File: src/rtl/subband_frame_serializer_if.sv
// Valid/ready stream carrying one scaled subband sample per transfer.
interface subband_frame_serializer_if #(
  parameter int OUT_W   = 16,
  parameter int FRAME_W = 8
);
  logic [OUT_W-1:0]   out_data;
  logic [3:0]         out_band;
  logic [FRAME_W-1:0] out_frame;
  logic               out_last;
  logic               out_valid;
  logic               out_ready;

  modport master (
    output out_data, out_band, out_frame, out_last, out_valid,
    input  out_ready
  );

  modport slave (
    input  out_data, out_band, out_frame, out_last, out_valid,
    output out_ready
  );
endinterface

File: src/rtl/subband_frame_serializer.sv
// Captures a frame of filterbank outputs on each decimation strobe, rounds and
// saturates every band, and streams the bands out over valid/ready through a
// two-slot ping-pong buffer. Frames arriving with both slots full are dropped
// and counted.
module subband_frame_serializer #(
  parameter int NUM_BANDS = 16,
  parameter int IN_W      = 25,
  parameter int OUT_W     = 16,
  parameter int SHIFT     = 9,
  parameter int FRAME_W   = 8
) (
  input  logic                      clk_en,
  input  logic                      reset,
  input  logic                      capture_strobe,
  input  logic [NUM_BANDS*IN_W-1:0] band_in,
  subband_frame_serializer_if.master out_if,
  output logic                      overrun,
  input  logic                      overrun_clr,
  output logic [FRAME_W-1:0]        drop_cnt
);

  localparam logic [0:0] ST_EMPTY  = 1'b0;
  localparam logic [0:0] ST_STREAM = 1'b1;

  localparam logic [3:0]            LAST_BAND = 4'(NUM_BANDS - 1);
  localparam logic signed [IN_W:0]  RND       = (IN_W+1)'((1 << SHIFT) >> 1);
  localparam logic signed [IN_W:0]  SAT_MAX   = (IN_W+1)'((1 << (OUT_W-1)) - 1);
  localparam logic signed [IN_W:0]  SAT_MIN   = (IN_W+1)'(-(1 << (OUT_W-1)));

  logic [OUT_W-1:0]   slot_q [2][NUM_BANDS];
  logic [OUT_W-1:0]   slot_d [2][NUM_BANDS];
  logic [FRAME_W-1:0] tag_q [2];
  logic [FRAME_W-1:0] tag_d [2];
  logic [OUT_W-1:0]   scaled [NUM_BANDS];

  logic [1:0]         full_q, full_d;
  logic               wr_ptr_q, wr_ptr_d;
  logic               rd_ptr_q, rd_ptr_d;
  logic [FRAME_W-1:0] tag_cnt_q, tag_cnt_d;
  logic [3:0]         band_idx_q, band_idx_d;
  logic [0:0]         state_q, state_d;
  logic               overrun_q, overrun_d;
  logic [FRAME_W-1:0] drop_cnt_q, drop_cnt_d;

  logic [OUT_W-1:0]   out_data_q, out_data_d;
  logic [3:0]         out_band_q, out_band_d;
  logic [FRAME_W-1:0] out_frame_q, out_frame_d;
  logic               out_last_q, out_last_d;
  logic               out_valid_q, out_valid_d;

  logic               xfer, release_slot;

  function automatic logic [OUT_W-1:0] scale_band(input logic [IN_W-1:0] x);
    logic signed [IN_W:0] sum;
    sum = $signed({x[IN_W-1], x}) + RND;
    sum = sum >>> SHIFT;
    if (sum > SAT_MAX)      return SAT_MAX[OUT_W-1:0];
    else if (sum < SAT_MIN) return SAT_MIN[OUT_W-1:0];
    else                    return sum[OUT_W-1:0];
  endfunction

  // Round and saturate every band of the incoming frame.
  always_comb begin
    for (int unsigned k = 0; k < NUM_BANDS; k++) begin
      scaled[k] = scale_band(band_in[k*IN_W +: IN_W]);
    end
  end

  // Buffer bookkeeping, capture/drop handling and output-side sequencing.
  // Output registers are loaded from the post-edge read position, so they
  // stay put during a stall and advance with no bubble between frames.
  always_comb begin
    slot_d      = slot_q;
    tag_d       = tag_q;
    full_d      = full_q;
    wr_ptr_d    = wr_ptr_q;
    rd_ptr_d    = rd_ptr_q;
    tag_cnt_d   = tag_cnt_q;
    band_idx_d  = band_idx_q;
    state_d     = state_q;
    overrun_d   = overrun_q;
    drop_cnt_d  = drop_cnt_q;

    xfer         = (state_q == ST_STREAM) && out_if.out_ready;
    release_slot = xfer && (band_idx_q == LAST_BAND);

    if (release_slot) begin
      full_d[rd_ptr_q] = 1'b0;
      rd_ptr_d         = ~rd_ptr_q;
      band_idx_d       = '0;
      state_d          = full_q[~rd_ptr_q] ? ST_STREAM : ST_EMPTY;
    end else if (xfer) begin
      band_idx_d = band_idx_q + 4'd1;
    end else if (state_q == ST_EMPTY && (full_q != 2'b00)) begin
      state_d = ST_STREAM;
    end

    if (overrun_clr) begin
      overrun_d  = 1'b0;
      drop_cnt_d = '0;
    end

    if (capture_strobe) begin
      // A slot being released on this edge is free for the new frame.
      if (!full_q[wr_ptr_q] || (release_slot && (wr_ptr_q == rd_ptr_q))) begin
        slot_d[wr_ptr_q] = scaled;
        tag_d[wr_ptr_q]  = tag_cnt_q;
        full_d[wr_ptr_q] = 1'b1;
        wr_ptr_d         = ~wr_ptr_q;
        tag_cnt_d        = tag_cnt_q + 1'b1;
      end else begin
        overrun_d = 1'b1;
        if (drop_cnt_d != '1) drop_cnt_d = drop_cnt_d + 1'b1;
      end
    end

    out_valid_d = (state_d == ST_STREAM);
    out_data_d  = '0;
    out_band_d  = '0;
    out_frame_d = '0;
    out_last_d  = 1'b0;
    if (state_d == ST_STREAM) begin
      out_data_d  = slot_q[rd_ptr_d][band_idx_d];
      out_band_d  = band_idx_d;
      out_frame_d = tag_q[rd_ptr_d];
      out_last_d  = (band_idx_d == LAST_BAND);
    end
  end

  // Control and output registers with synchronous reset.
  always_ff @(posedge clk_en) begin
    if (reset) begin
      full_q      <= '0;
      wr_ptr_q    <= 1'b0;
      rd_ptr_q    <= 1'b0;
      tag_cnt_q   <= '0;
      band_idx_q  <= '0;
      state_q     <= ST_EMPTY;
      overrun_q   <= 1'b0;
      drop_cnt_q  <= '0;
      out_data_q  <= '0;
      out_band_q  <= '0;
      out_frame_q <= '0;
      out_last_q  <= 1'b0;
      out_valid_q <= 1'b0;
    end else begin
      full_q      <= full_d;
      wr_ptr_q    <= wr_ptr_d;
      rd_ptr_q    <= rd_ptr_d;
      tag_cnt_q   <= tag_cnt_d;
      band_idx_q  <= band_idx_d;
      state_q     <= state_d;
      overrun_q   <= overrun_d;
      drop_cnt_q  <= drop_cnt_d;
      out_data_q  <= out_data_d;
      out_band_q  <= out_band_d;
      out_frame_q <= out_frame_d;
      out_last_q  <= out_last_d;
      out_valid_q <= out_valid_d;
    end
  end

  // Slot payload and tags; validity is tracked by full_q, so no reset needed.
  always_ff @(posedge clk_en) begin
    slot_q <= slot_d;
    tag_q  <= tag_d;
  end

  assign out_if.out_data  = out_data_q;
  assign out_if.out_band  = out_band_q;
  assign out_if.out_frame = out_frame_q;
  assign out_if.out_last  = out_last_q;
  assign out_if.out_valid = out_valid_q;
  assign overrun          = overrun_q;
  assign drop_cnt         = drop_cnt_q;

endmodule

File: src/flat_wrapper.sv
// flat-port wrapper written by rule: the top's interface ports become plain ports
module subband_frame_serializer_flat 
#(
  parameter int NUM_BANDS = 16,
  parameter int IN_W      = 25,
  parameter int OUT_W     = 16,
  parameter int SHIFT     = 9,
  parameter int FRAME_W   = 8
)
  (clk_en, reset, capture_strobe, band_in, overrun, overrun_clr, drop_cnt, out_if_out_data, out_if_out_band, out_if_out_frame, out_if_out_last, out_if_out_valid, out_if_out_ready);
  subband_frame_serializer_if #(.OUT_W(OUT_W), .FRAME_W(FRAME_W)) out_if_i ();
  input  logic clk_en;
  input  logic reset;
  input  logic capture_strobe;
  input  logic [NUM_BANDS*IN_W-1:0] band_in;
  output logic overrun;
  input  logic overrun_clr;
  output logic [FRAME_W-1:0] drop_cnt;
  output wire logic [$bits(out_if_i.out_data)-1:0] out_if_out_data;
  output wire logic [$bits(out_if_i.out_band)-1:0] out_if_out_band;
  output wire logic [$bits(out_if_i.out_frame)-1:0] out_if_out_frame;
  output wire logic [$bits(out_if_i.out_last)-1:0] out_if_out_last;
  output wire logic [$bits(out_if_i.out_valid)-1:0] out_if_out_valid;
  input wire logic [$bits(out_if_i.out_ready)-1:0] out_if_out_ready;
  assign out_if_out_data = out_if_i.out_data;
  assign out_if_out_band = out_if_i.out_band;
  assign out_if_out_frame = out_if_i.out_frame;
  assign out_if_out_last = out_if_i.out_last;
  assign out_if_out_valid = out_if_i.out_valid;
  assign out_if_i.out_ready = out_if_out_ready;
  subband_frame_serializer #(.NUM_BANDS(NUM_BANDS), .IN_W(IN_W), .OUT_W(OUT_W), .SHIFT(SHIFT), .FRAME_W(FRAME_W)) u_core (.clk_en(clk_en), .reset(reset), .capture_strobe(capture_strobe), .band_in(band_in), .out_if(out_if_i), .overrun(overrun), .overrun_clr(overrun_clr), .drop_cnt(drop_cnt));
endmodule
File: config.mk
export PLATFORM = ihp-sg13g2
export DESIGN_NAME = subband_frame_serializer_flat
export DESIGN_NICKNAME = d
export VERILOG_FILES = /design/src/rtl/subband_frame_serializer_if.sv /design/src/rtl/subband_frame_serializer.sv /design/src/flat_wrapper.sv
export SDC_FILE = /design/constraint.sdc
export NUM_CORES = 1
export LEC_CHECK = 0
export BUFFER_PORTS_ARGS = -buffer_cell sg13g2_buf_2
export CAP_MARGIN = 20
export CORE_ASPECT_RATIO = 1.1
export CORE_MARGIN = 24
export CORE_UTILIZATION = 43
export CTS_CLUSTER_DIAMETER = 80
export DETAILED_ROUTE_END_ITERATION = 8
export SLEW_MARGIN = 0
export SYNTH_ARGS = -nofsm -noshare
export SYNTH_HDL_FRONTEND = slang
export SYNTH_SLANG_ARGS = --single-unit
export TNS_END_PERCENT = 1
File: constraint.sdc
create_clock -name clk_en -period 5.1 [get_ports clk_en]
set_input_delay 1.275 -clock clk_en [delete_from_list [all_inputs] [get_ports clk_en]]
set_output_delay 1.275 -clock clk_en [all_outputs]
set_load 0.02 [all_outputs]
==> results.py, run 1 <==
metrics = {
    "power": {
        "intPower_uw": 11080,
        "leakage_uw": 4.597,
        "ir_worst_vdd_v": 0.01055,
        "power.share.sequential": 0.575,
        "powerDensity_nw_per_um2": 197.3,
        "power.switching_uw": 2660,
        "comb_power_share": 0.115,
        "swShare": 0.1935,
        "clock_power_share": 0.309,
        "p_total_uw": 13750,
    },
    "yosys": {
        "yosys-top-cells-area": "dfrbpq_1, o21ai_1, nand2_1, mux2_1, mux4_1",
        "ys_seq_area_frac": 0.4812,
        "synth_top_area_share": 0.4812,
        "synth-main-ff-cell": "dfrbpq_1",
        "synth_cells": 3436,
        "avgSynthCellArea_um2": 17.27,
        "synth.cell_area_um2": 59360,
        "synth_seq_cells": 583,
        "synth_cell_types": 40,
        "yosysTopAreaCell": "dfrbpq_1",
        "yosysWarnings": 1,
    },
    "cells_and_area": {
        "multi_input_area_um2": 26630,
        "drive_gt1_frac": 0.1228,
        "syn2layout_area_growth_pct": 17.36,
        "nets": 4785,
        "seqCellArea_um2": 28560,
        "n_fill_cell": 7672,
        "antenna_cells": 0,
    },
    "grt": {
        "antenna_found_initial": 0,
        "grt_max_degree": 17,
        "overflow": 0,
        "grt_pass1_vias": 26221,
        "grt_pass1_wl_mm": 192.1,
        "grt_usage": 0.09558,
    },
    "setup_path": {
        "reg2reg_from": "u_core.band_idx_q[1]$_SDFF_PP0_",
        "critical_path.top_delay_family": "simple AND/OR/NAND/NOR gates",
        "startpoint_type": "input port",
        "crit_fanout": 8,
        "critPathBufInv": 4,
        "rrSetupSlack_ps": 2020,
        "cp_cell_sequence": "buf_2, nand4_1, o21ai_1, nand2_1, buf_2, buf_1, buf_1, mux2_1, a221oi_1, or3_1, nand3_1",
        "max_stage_delay_ps": 520,
        "cp.arrival_ps": 3920,
        "worstSetupPathType": "in2reg",
        "worstPathRequired_ps": 5300,
        "reg2reg_depth": 11,
        "crit_slowest_cell": "nand2_1",
        "r2r-end": "u_core.out_if.out_data[12]$_SDFF_PP0_",
        "end_kind": "flop",
    },
    "floorplan": {
        "rows": 102,
        "io_pins": 444,
        "fp.dieW_um": 402.2,
        "n_tap_cell": 0,
        "die_y_um": 437.7,
        "coreArea_um2": 136600,
        "die_area_um2": 176100,
        "start_util": 0.4346,
    },
    "route": {
        "drcViolationCount": 0,
        "ant_nets": 0,
        "dr.pass1.iters": 5,
        "vias": 25881,
        "drtIter0Drc": 1407,
        "drt-total-wl_mm": 132.4,
        "vias_per_cell": 5.897,
        "wl_per_cell_um": 30.17,
    },
    "sta": {
        "drv_fanout": 1,
        "grt_setup_unrepaired": "false",
        "tns_ps": 0,
        "slew_viol_final": 0,
        "period_share": 0.7304,
        "fin_worst_skew_ps": 22.77,
        "min_period_ps": 3725,
        "tightest_slew_ps": 868.0,
        "slew_headroom": 0.6538,
        "hold_viol": 0,
        "setup_viol": 0,
        "fmax_mhz": 268.5,
        "worst_hold_slack_ps": 279.6,
    },
    "cts": {
        "clock_latency_ps": 350,
        "cts_hold_buffers": 0,
        "clk_pin_slew_worst_paths_ps": 20,
        "cts_setup_buffers": 0,
        "tritoncts": "done",
        "root_buffer": "buf_16",
        "numCtsBuffers": 92,
        "cts_max_level": 4,
        "cts.sinks": 583,
        "cts_resized": 0,
        "clockBufferDepth": 3,
    },
    "status": {
        "status": "complete, but fails checks",
        "violations": "fanout limit",
    },
    "worst_hold_path": {
        "hold_class": "reg2reg",
        "hold_end": "u_core.slot_q[341]$_DFFE_PP_",
        "hold_depth": 2,
        "hp-start": "u_core.slot_q[341]$_DFFE_PP_",
    },
    "run": {
        "drv_cap": 0,
    },
    "placement": {
        "place_congestion": 0.5280,
        "port_buffers": 315,
        "hpwl_mm": 109.0,
    },
}
cell usage after synthesis, types with 21 or more instances:
library cell	count
a21oi_2	57
nand2b_1	70
a21o_1	45
xor2_1	33
and4_1	74
and2_1	41
nor2_2	39
o21ai_1	511
inv_1	137
a21oi_1	118
xnor2_1	62
a221oi_1	21
nor2b_1	28
nand4_1	50
buf_2	79
nand2_1	576
nand3_1	131
buf_4	30
buf_8	38
buf_1	186
or3_1	23
dfrbpq_1	583
mux4_1	75
mux2_1	219
or2_1	46
nor2_1	80
routing by layer:
metal   GRT usage  wire length [µm]  up-vias
Metal3     0.1493             56330      465
Metal5          0                65        -
Metal1          -                 -    13682
Metal4  0.0007159              3684       12
Metal2     0.2411             72340    11722
layout make-up:
class | instances | share of cell area
multi-input cells | 2380 | 0.3822
repair buffers | 601 | 0.07108
clock inverters | 2 | 0.0001563
inverters | 139 | 0.01097
tie cells | 583 | 0.06074
flip-flops and latches | 583 | 0.4100
clock buffers | 101 | 0.06483
registers in the layout, indices dropped and copies added (netlist names), 2 cells and up:
register and flops:
u_core.drop_cnt 8, u_core.slot_q 512, u_core.out_if.out_frame 8, u_core.out_if.out_data 16, u_core.out_if.out_band 4, u_core.tag_cnt_q 8, u_core.band_idx_q 4, u_core.full_q 2
u_core.tag_q 16
kinds of logic after synthesis:
logic type | share of synthesized area
AO/OA/AOI/OAI | 0.1285
AND/OR/NAND/NOR | 0.1814
other | 0.0001223
buffers and inverters | 0.07012
flip-flops | 0.4812
XOR/XNOR | 0.02323
multiplexers | 0.1154
per-stage QoR:
stage                     std cells  utilization  cell area, µm²  worst slack, ps
after floorplan                4018            -           63580             2368
after global placement         4286       0.4769           65130             1140
after detailed placement       4286       0.4769           65130             1099
after CTS                      4389       0.5100           69660             1476
after global routing           4389       0.5100           69660             1227
final                          4389       0.5100           69660             1375
worst reg2reg max path, delay by kind of cell (launching register included):
family          cells  stage delay [ps]
compound gates      2              230
xor+xnor            1              520
buf+inv             5             1400
simple gates        1               70
mux                 2              460
flops               1              270
how the worst max path moves through the flow:
| stage | from | to | slack (ps) | depth (start not counted) |
|---|---|---|---|---|
| detailed placement | out_if_out_ready | u_core.out_if.out_data[7]$_SDFF_PP0_ | 1100 | 11 |
| CTS | out_if_out_ready | u_core.out_if.out_data[7]$_SDFF_PP0_ | 1480 | 11 |
| finish | out_if_out_ready | u_core.out_if.out_data[12]$_SDFF_PP0_ | 1370 | 11 |
| global placement | out_if_out_ready | u_core.out_if.out_data[7]$_SDFF_PP0_ | 1140 | 11 |
| global route | out_if_out_ready | u_core.out_if.out_data[3]$_SDFF_PP0_ | 1230 | 10 |
| floorplan | band_in[211] | u_core.slot_q[378]$_DFFE_PP_ | 2370 | 11 |
cells in the final DEF (no fill, tap or decap), types with 118 or more instances in the layout:
cell,count
dfrbpq_1,583
tiehi,583
nand2_1,576
o21ai_1,511
buf_2,325
buf_1,276
mux2_1,219
inv_1,139
nand3_1,131
a21oi_1,118
power groups by stage:
stage / clock (µW) / sequential (µW) / combinational, µW
floorplan: 0 / 7810 / 1100
global placement: 0 / 7940 / 1530
detailed placement: 0 / 7960 / 1570
CTS: 4270 / 7920 / 1580
global route: 4440 / 7990 / 1770
finish: 4250 / 7910 / 1590
Power figures use the tool's default switching activity.
==> run 2, diff against run 1 <==
--- a/config.mk
+++ b/config.mk
@@ -12,6 +12,7 @@
 export CORE_UTILIZATION = 43
 export CTS_CLUSTER_DIAMETER = 80
 export DETAILED_ROUTE_END_ITERATION = 8
+export PLACE_DENSITY = 0.66
 export SLEW_MARGIN = 0
 export SYNTH_ARGS = -nofsm -noshare
 export SYNTH_HDL_FRONTEND = slang
==> constraint.sdc (replaced) <==
create_clock -name clk_en -period 3.4 [get_ports clk_en]
set_input_delay 0.85 -clock clk_en [delete_from_list [all_inputs] [get_ports clk_en]]
set_output_delay 0.85 -clock clk_en [all_outputs]
set_load 0.02 [all_outputs]
==> run 2 against run 1 <==
  * The flow still finishes with violations (fanout limit)
  * Sequential power rose by 50%
  * Register-to-register slack got worse by 1000 ps
  * Utilization increased by 0.19 points
  * Hold slack is essentially flat
  * Combinational power rose by 51%
  * Wire length rose by 0.54%
  * Via count up 1.1%
  * Clock-buffer cell count did not move
  * Non-clock buffer count grew 14
==> results.py, run 2 (synthesized netlist as in run 1, its figures left out) <==
metrics = {
    "cts": {
        "cts_hold_buffers": 0,
        "numCtsBuffers": 93,
        "root_buffer": "buf_16",
        "cts_max_level": 4,
        "cts.sinks": 583,
        "tritoncts": "done",
        "clockBufferDepth": 3,
        "clock_latency_ps": 350,
        "clk_pin_slew_worst_paths_ps": 30,
        "cts_setup_buffers": 0,
        "cts_resized": 0,
    },
    "setup_path": {
        "max_stage_delay_ps": 370,
        "worstSetupPathType": "in2reg",
        "crit_fanout": 7,
        "crit_slowest_cell": "nor2_1",
        "end_kind": "flop",
        "startpoint_type": "input port",
        "reg2reg_from": "u_core.band_idx_q[1]$_SDFF_PP0_",
        "critical_path.top_delay_family": "simple AND/OR/NAND/NOR gates",
        "worstPathRequired_ps": 3620,
        "cp_cell_sequence": "buf_2, nand4_1, nor2_1, nor2_1, buf_2, buf_1, mux4_1, mux2_1, a22oi_1, o21ai_1",
        "critPathBufInv": 3,
        "cp.arrival_ps": 2900,
        "worstSetupStartpoint": "out_if_out_ready",
    },
    "route": {
        "ant_nets": 0,
        "vias_per_cell": 5.938,
        "vias": 26159,
        "drcViolationCount": 0,
        "drt-total-wl_mm": 133.1,
        "drtIter0Drc": 1525,
        "wl_per_cell_um": 30.22,
        "dr.pass1.iters": 5,
    },
    "grt": {
        "grt_max_degree": 17,
        "grt_util_metal4": 0.001456,
        "overflow": 0,
        "grt_pass1_wl_mm": 193.3,
        "grt-busiest-layer": "Metal2",
        "grt_pass1_vias": 26223,
        "antenna_found_initial": 0,
        "grtUsagemetal3": 0.1522,
        "grt_usage": 0.09649,
        "gr-usage-metal2": 0.2407,
    },
    "sta": {
        "fin_worst_skew_ps": 9.057,
        "period_share": 0.7881,
        "slew_headroom": 0.7347,
        "hold_viol": 0,
        "tns_ps": 0,
        "grt_setup_unrepaired": "false",
        "worst_hold_slack_ps": 279.1,
        "slew_viol_final": 0,
        "drv_fanout": 1,
        "setup_ws_ps": 720.3,
        "fmax_mhz": 373.2,
        "tightest_slew_ps": 665.2,
        "setup_viol": 0,
        "min_period_ps": 2680,
    },
    "cells_and_area": {
        "n_fill_cell": 7692,
        "largest_reg_flops": 512,
        "mostFrequentLayoutCells": "dfrbpq_1, tiehi, nand2_1",
        "top_register": "u_core.slot_q",
        "nets": 4800,
        "drive_gt1_frac": 0.1276,
        "syn2layout_area_growth_pct": 17.80,
        "final_cell_count_no_fill": 4405,
        "antenna_cells": 0,
    },
    "run": {
        "drv_cap": 0,
    },
    "status": {
        "status": "complete, but fails checks",
        "violations": "fanout limit",
    },
    "floorplan": {
        "die_y_um": 437.7,
        "fp.dieW_um": 402.2,
        "n_tap_cell": 0,
        "io_pins": 444,
        "coreArea_um2": 136600,
        "rows": 102,
        "start_util": 0.4346,
        "die_area_um2": 176100,
    },
    "power": {
        "leakage_uw": 4.576,
        "ir_worst_vdd_v": 0.009094,
        "powerDensity_nw_per_um2": 296.1,
    },
    "placement": {
        "place_congestion": 0.5386,
        "port_buffers": 315,
        "hpwl_mm": 109.1,
        "place_ws_ps": 407.5,
        "place_inst": 4300,
    },
    "worst_hold_path": {
        "hp-start": "u_core.slot_q[344]$_DFFE_PP_",
        "hold_class": "reg2reg",
    },
}
## run 2: final timing paths
check                                                             to  slack (ps)  cells past startpoint
worst max-delay path            u_core.out_if.out_data[5]$_SDFF_PP0_         720                     10
worst min-delay path                    u_core.slot_q[344]$_DFFE_PP_         280                      2
worst max register to register  u_core.out_if.out_data[5]$_SDFF_PP0_         980                     10
worst min register to register          u_core.slot_q[344]$_DFFE_PP_         280                      2
## run 2: per-stage QoR
stage                 util  power [µW]  cell area, µm²
floorplan                -       13360           63580
finish              0.5120       20700           69920
detailed placement  0.4784       14300           65340
global route        0.5120       21370           69920
CTS                 0.5120       20730           69920
global placement    0.4784       14200           65340
## run 2: final cells by class
type,count,area (µm²),share of cell area
tie cells,583,4231,0.06051
clock buffers,101,4560,0.06521
flip-flops and latches,583,28560,0.4085
repair buffers,615,5157,0.07375
inverters,139,763.9,0.01092
multi-input cells,2380,26630,0.3808
clock inverters,4,25.40,0.0003633
## run 2: power breakdown
group	switching [µW]	internal, µW	total, µW
registers	546	11300	11900
logic	1330	1070	2400
clock network	2150	4290	6450
## run 2: worst reg2reg max path, stage by stage (launching register included)
cell      delay, ps
dfrbpq_1        240
buf_1           190
and4_1          300
a21oi_1         110
nor2_1          100
buf_2           200
buf_1           310
mux4_1          340
mux2_1          180
a22oi_1         240
o21ai_1          90
## run 2: routing by layer
metal,vias up,wire length (µm)
Metal1,13723,-
Metal2,11907,71950
Metal3,517,57630
Metal4,12,3474
Metal5,-,81
==> run 3, diff against run 2 <==
--- a/config.mk
+++ b/config.mk
@@ -5,6 +5,7 @@
 export SDC_FILE = /design/constraint.sdc
 export NUM_CORES = 1
 export LEC_CHECK = 0
+export ABC_AREA = 1
 export BUFFER_PORTS_ARGS = -buffer_cell sg13g2_buf_2
 export CAP_MARGIN = 20
 export CORE_ASPECT_RATIO = 1.1
@@ -12,7 +13,6 @@
 export CORE_UTILIZATION = 43
 export CTS_CLUSTER_DIAMETER = 80
 export DETAILED_ROUTE_END_ITERATION = 8
-export PLACE_DENSITY = 0.66
 export SLEW_MARGIN = 0
 export SYNTH_ARGS = -nofsm -noshare
 export SYNTH_HDL_FRONTEND = slang
==> constraint.sdc (replaced) <==
create_clock -name clk_en -period 2.64 [get_ports clk_en]
set_input_delay 0.66 -clock clk_en [delete_from_list [all_inputs] [get_ports clk_en]]
set_output_delay 0.66 -clock clk_en [all_outputs]
set_load 0.02 [all_outputs]
==> run 3 against run 2 <==
  * The run still ends with fanout limit unresolved
  * Highest routed layer unchanged
  * Non-clock buffer count grew 126
  * Cell area grew 4.2%
  * Worst setup slack lost 330 ps
==> results.py, run 3 <==
metrics = {
    "floorplan": {
        "die_area_um2": 177500,
        "fp.dieW_um": 403.9,
        "coreArea_um2": 137100,
        "die_y_um": 439.4,
        "n_tap_cell": 0,
        "rows": 102,
        "start_util": 0.4368,
        "io_pins": 444,
    },
    "cells_and_area": {
        "largest_reg_flops": 512,
        "final_cell_area_um2": 72890,
        "nets": 5888,
        "mostFrequentLayoutCells": "nand2_1, dfrbpq_1, tiehi",
        "drive_gt1_frac": 0.1144,
        "top_register": "u_core.slot_q",
        "antenna_cells": 0,
        "layout_commonest_cell": "nand2_1",
        "syn2layout_area_growth_pct": 21.70,
    },
    "route": {
        "drtIter0Drc": 1491,
        "wl_per_cell_um": 25.96,
        "vias": 29700,
        "ant_nets": 0,
        "drt-total-wl_mm": 142.5,
        "drcViolationCount": 0,
        "vias_per_cell": 5.410,
        "dr.pass1.iters": 5,
    },
    "sta": {
        "tns_ps": 0,
        "drv_fanout": 1,
        "slew_headroom": 0.8315,
        "fin_worst_skew_ps": 11.06,
        "period_share": 0.8531,
        "tightest_slew_ps": 422.5,
        "hold_viol": 0,
        "min_period_ps": 2252,
        "setup_viol": 0,
        "fmax_mhz": 444.0,
        "grt_setup_unrepaired": "false",
        "setup_ws_ps": 387.7,
        "slew_viol_final": 0,
    },
    "cts": {
        "clk_pin_slew_worst_paths_ps": 30,
        "clockBufferDepth": 3,
        "clock_latency_ps": 350,
        "cts_max_level": 4,
        "cts_hold_buffers": 0,
        "cts_setup_buffers": 0,
        "cts.sinks": 583,
        "numCtsBuffers": 91,
        "root_buffer": "buf_16",
        "cts_resized": 0,
        "tritoncts": "done",
    },
    "yosys": {
        "synth.cell_area_um2": 59900,
        "avgSynthCellArea_um2": 13.80,
        "ys_top_cells_by_count": "nand2_1, dfrbpq_1, nand3_1",
        "synth_seq_cells": 583,
        "yosysWarnings": 1,
        "synth-main-ff-cell": "dfrbpq_1",
        "synth_cell_types": 33,
        "synth_cells": 4340,
        "yosys-top-cells-area": "dfrbpq_1, nand2_1, nand3_1, xnor2_1, o21ai_1",
        "synth_most_common_cell": "nand2_1",
        "synth_top_area_share": 0.4768,
        "ys_seq_area_frac": 0.4768,
        "yosysTopAreaCell": "dfrbpq_1",
    },
    "setup_path": {
        "r2r-end": "u_core.out_if.out_data[3]$_SDFF_PP0_",
        "crit_slowest_cell": "nand4_1",
        "reg2reg_depth": 13,
        "max_stage_delay_ps": 230,
        "startpoint_type": "input port",
        "cp.arrival_ps": 2480,
        "worstSetupPathType": "in2reg",
        "rrSetupSlack_ps": 530,
        "crit_fanout": 8,
        "reg2reg_from": "u_core.state_q$_SDFF_PP0_",
        "cp_cell_sequence": "buf_2, nand4_1, nor3_2, nand2_1, nand2_1, buf_4, buf_2, buf_1, a21oi_1, o21ai_1, nand3_1, a21oi_1, nand2b_1, nor2_1",
        "end_kind": "flop",
        "worstPathRequired_ps": 2860,
    },
    "worst_hold_path": {
        "hold_depth": 2,
        "hp-start": "u_core.tag_q[14]$_DFFE_PP_",
        "hold_class": "reg2reg",
        "hold_end": "u_core.tag_q[14]$_DFFE_PP_",
    },
    "grt": {
        "grt_pass1_wl_mm": 212.4,
        "grt_pass1_vias": 30077,
        "antenna_found_initial": 0,
        "grt_max_degree": 17,
        "overflow": 0,
        "grt_usage": 0.1023,
    },
    "placement": {
        "dpl_cell_area_um2": 68430,
        "port_buffers": 315,
        "hpwl_mm": 116.9,
        "place_congestion": 0.5506,
        "place_ws_ps": 6.924,
    },
    "power": {
        "ir_worst_vdd_v": 0.01328,
        "powerDensity_nw_per_um2": 366.0,
        "p_total_uw": 26680,
        "leakage_uw": 4.362,
    },
    "status": {
        "status": "complete, but fails checks",
        "violations": "fanout limit",
    },
    "run": {
        "drv_cap": 0,
    },
}
## run 3: cell count changes in the layout (fill, tap and decap cells not counted), moves of 40 or more
cell | before | now
and4_1 | 74 | 0
nand2b_1 | 70 | 147
nor2_1 | 80 | 194
a21oi_1 | 118 | 182
mux4_1 | 75 | 0
xnor2_1 | 62 | 137
o21ai_1 | 511 | 200
inv_1 | 139 | 223
mux2_1 | 219 | 66
a21o_1 | 45 | 5
a21oi_2 | 57 | 0
buf_1 | 269 | 326
nand3_1 | 131 | 405
nand2_1 | 576 | 1718
## run 3: area by class of cell
class	count	area, µm²
Fill cell	8034	64240
Sequential cell	583	28560
Multi-Input combinational cell	3249	27790
Timing Repair Buffer	741	6555
Clock buffer	98	4445
Tie cell	583	4231
Inverter	234	1294
Clock inverter	2	14.52
## run 3: cells by family after synthesis
logic type      share of synthesized area
mux                               0.01999
simple gates                       0.3492
xor+xnor                          0.03417
other cells                     0.0001212
compound gates                    0.06061
flops                              0.4768
buf+inv                           0.05904
## run 3: metrics by stage
step,util,cells,hold WS (ps)
finish,0.5315,5490,288.1
global route,0.5315,5490,299.4
CTS,0.5315,5490,289.8
detailed placement,0.4990,5390,280.9
global placement,0.4990,5390,273.9
floorplan,-,4922,264.4
## run 3: worst max-delay path, delay by kind of cell
family	cells	cell delay (ps)
buf+inv	4	520
compound gates	3	300
simple gates	7	990
## run 3: how the worst max path moves through the flow
stage	end	depth (start not counted)	startpoint
floorplan	u_core.slot_q[166]$_DFFE_PP_	15	band_in[135]
global placement	u_core.out_if.out_data[11]$_SDFF_PP0_	14	out_if_out_ready
detailed placement	u_core.out_if.out_data[11]$_SDFF_PP0_	14	out_if_out_ready
CTS	u_core.out_if.out_data[11]$_SDFF_PP0_	14	out_if_out_ready
global route	u_core.out_if.out_data[11]$_SDFF_PP0_	14	out_if_out_ready
finish	u_core.out_if.out_data[3]$_SDFF_PP0_	14	out_if_out_ready
## run 3: report_power, final
part / internal, µW / switching, µW
sequential: 14500 / 698
clock: 5390 / 2740
combinational: 1420 / 1880
## run 3: per-layer routing
layer | wire length [µm] | part of all wire | vias to the layer above | global-route usage
Metal1 | - | - | 15915 | -
Metal2 | 75010 | 0.53 | 13183 | 0.2510
Metal3 | 62830 | 0.44 | 600 | 0.1639
Metal4 | 4690 | 0.033 | 2 | 0.002618
Metal5 | 4 | 0.000028 | - | 0
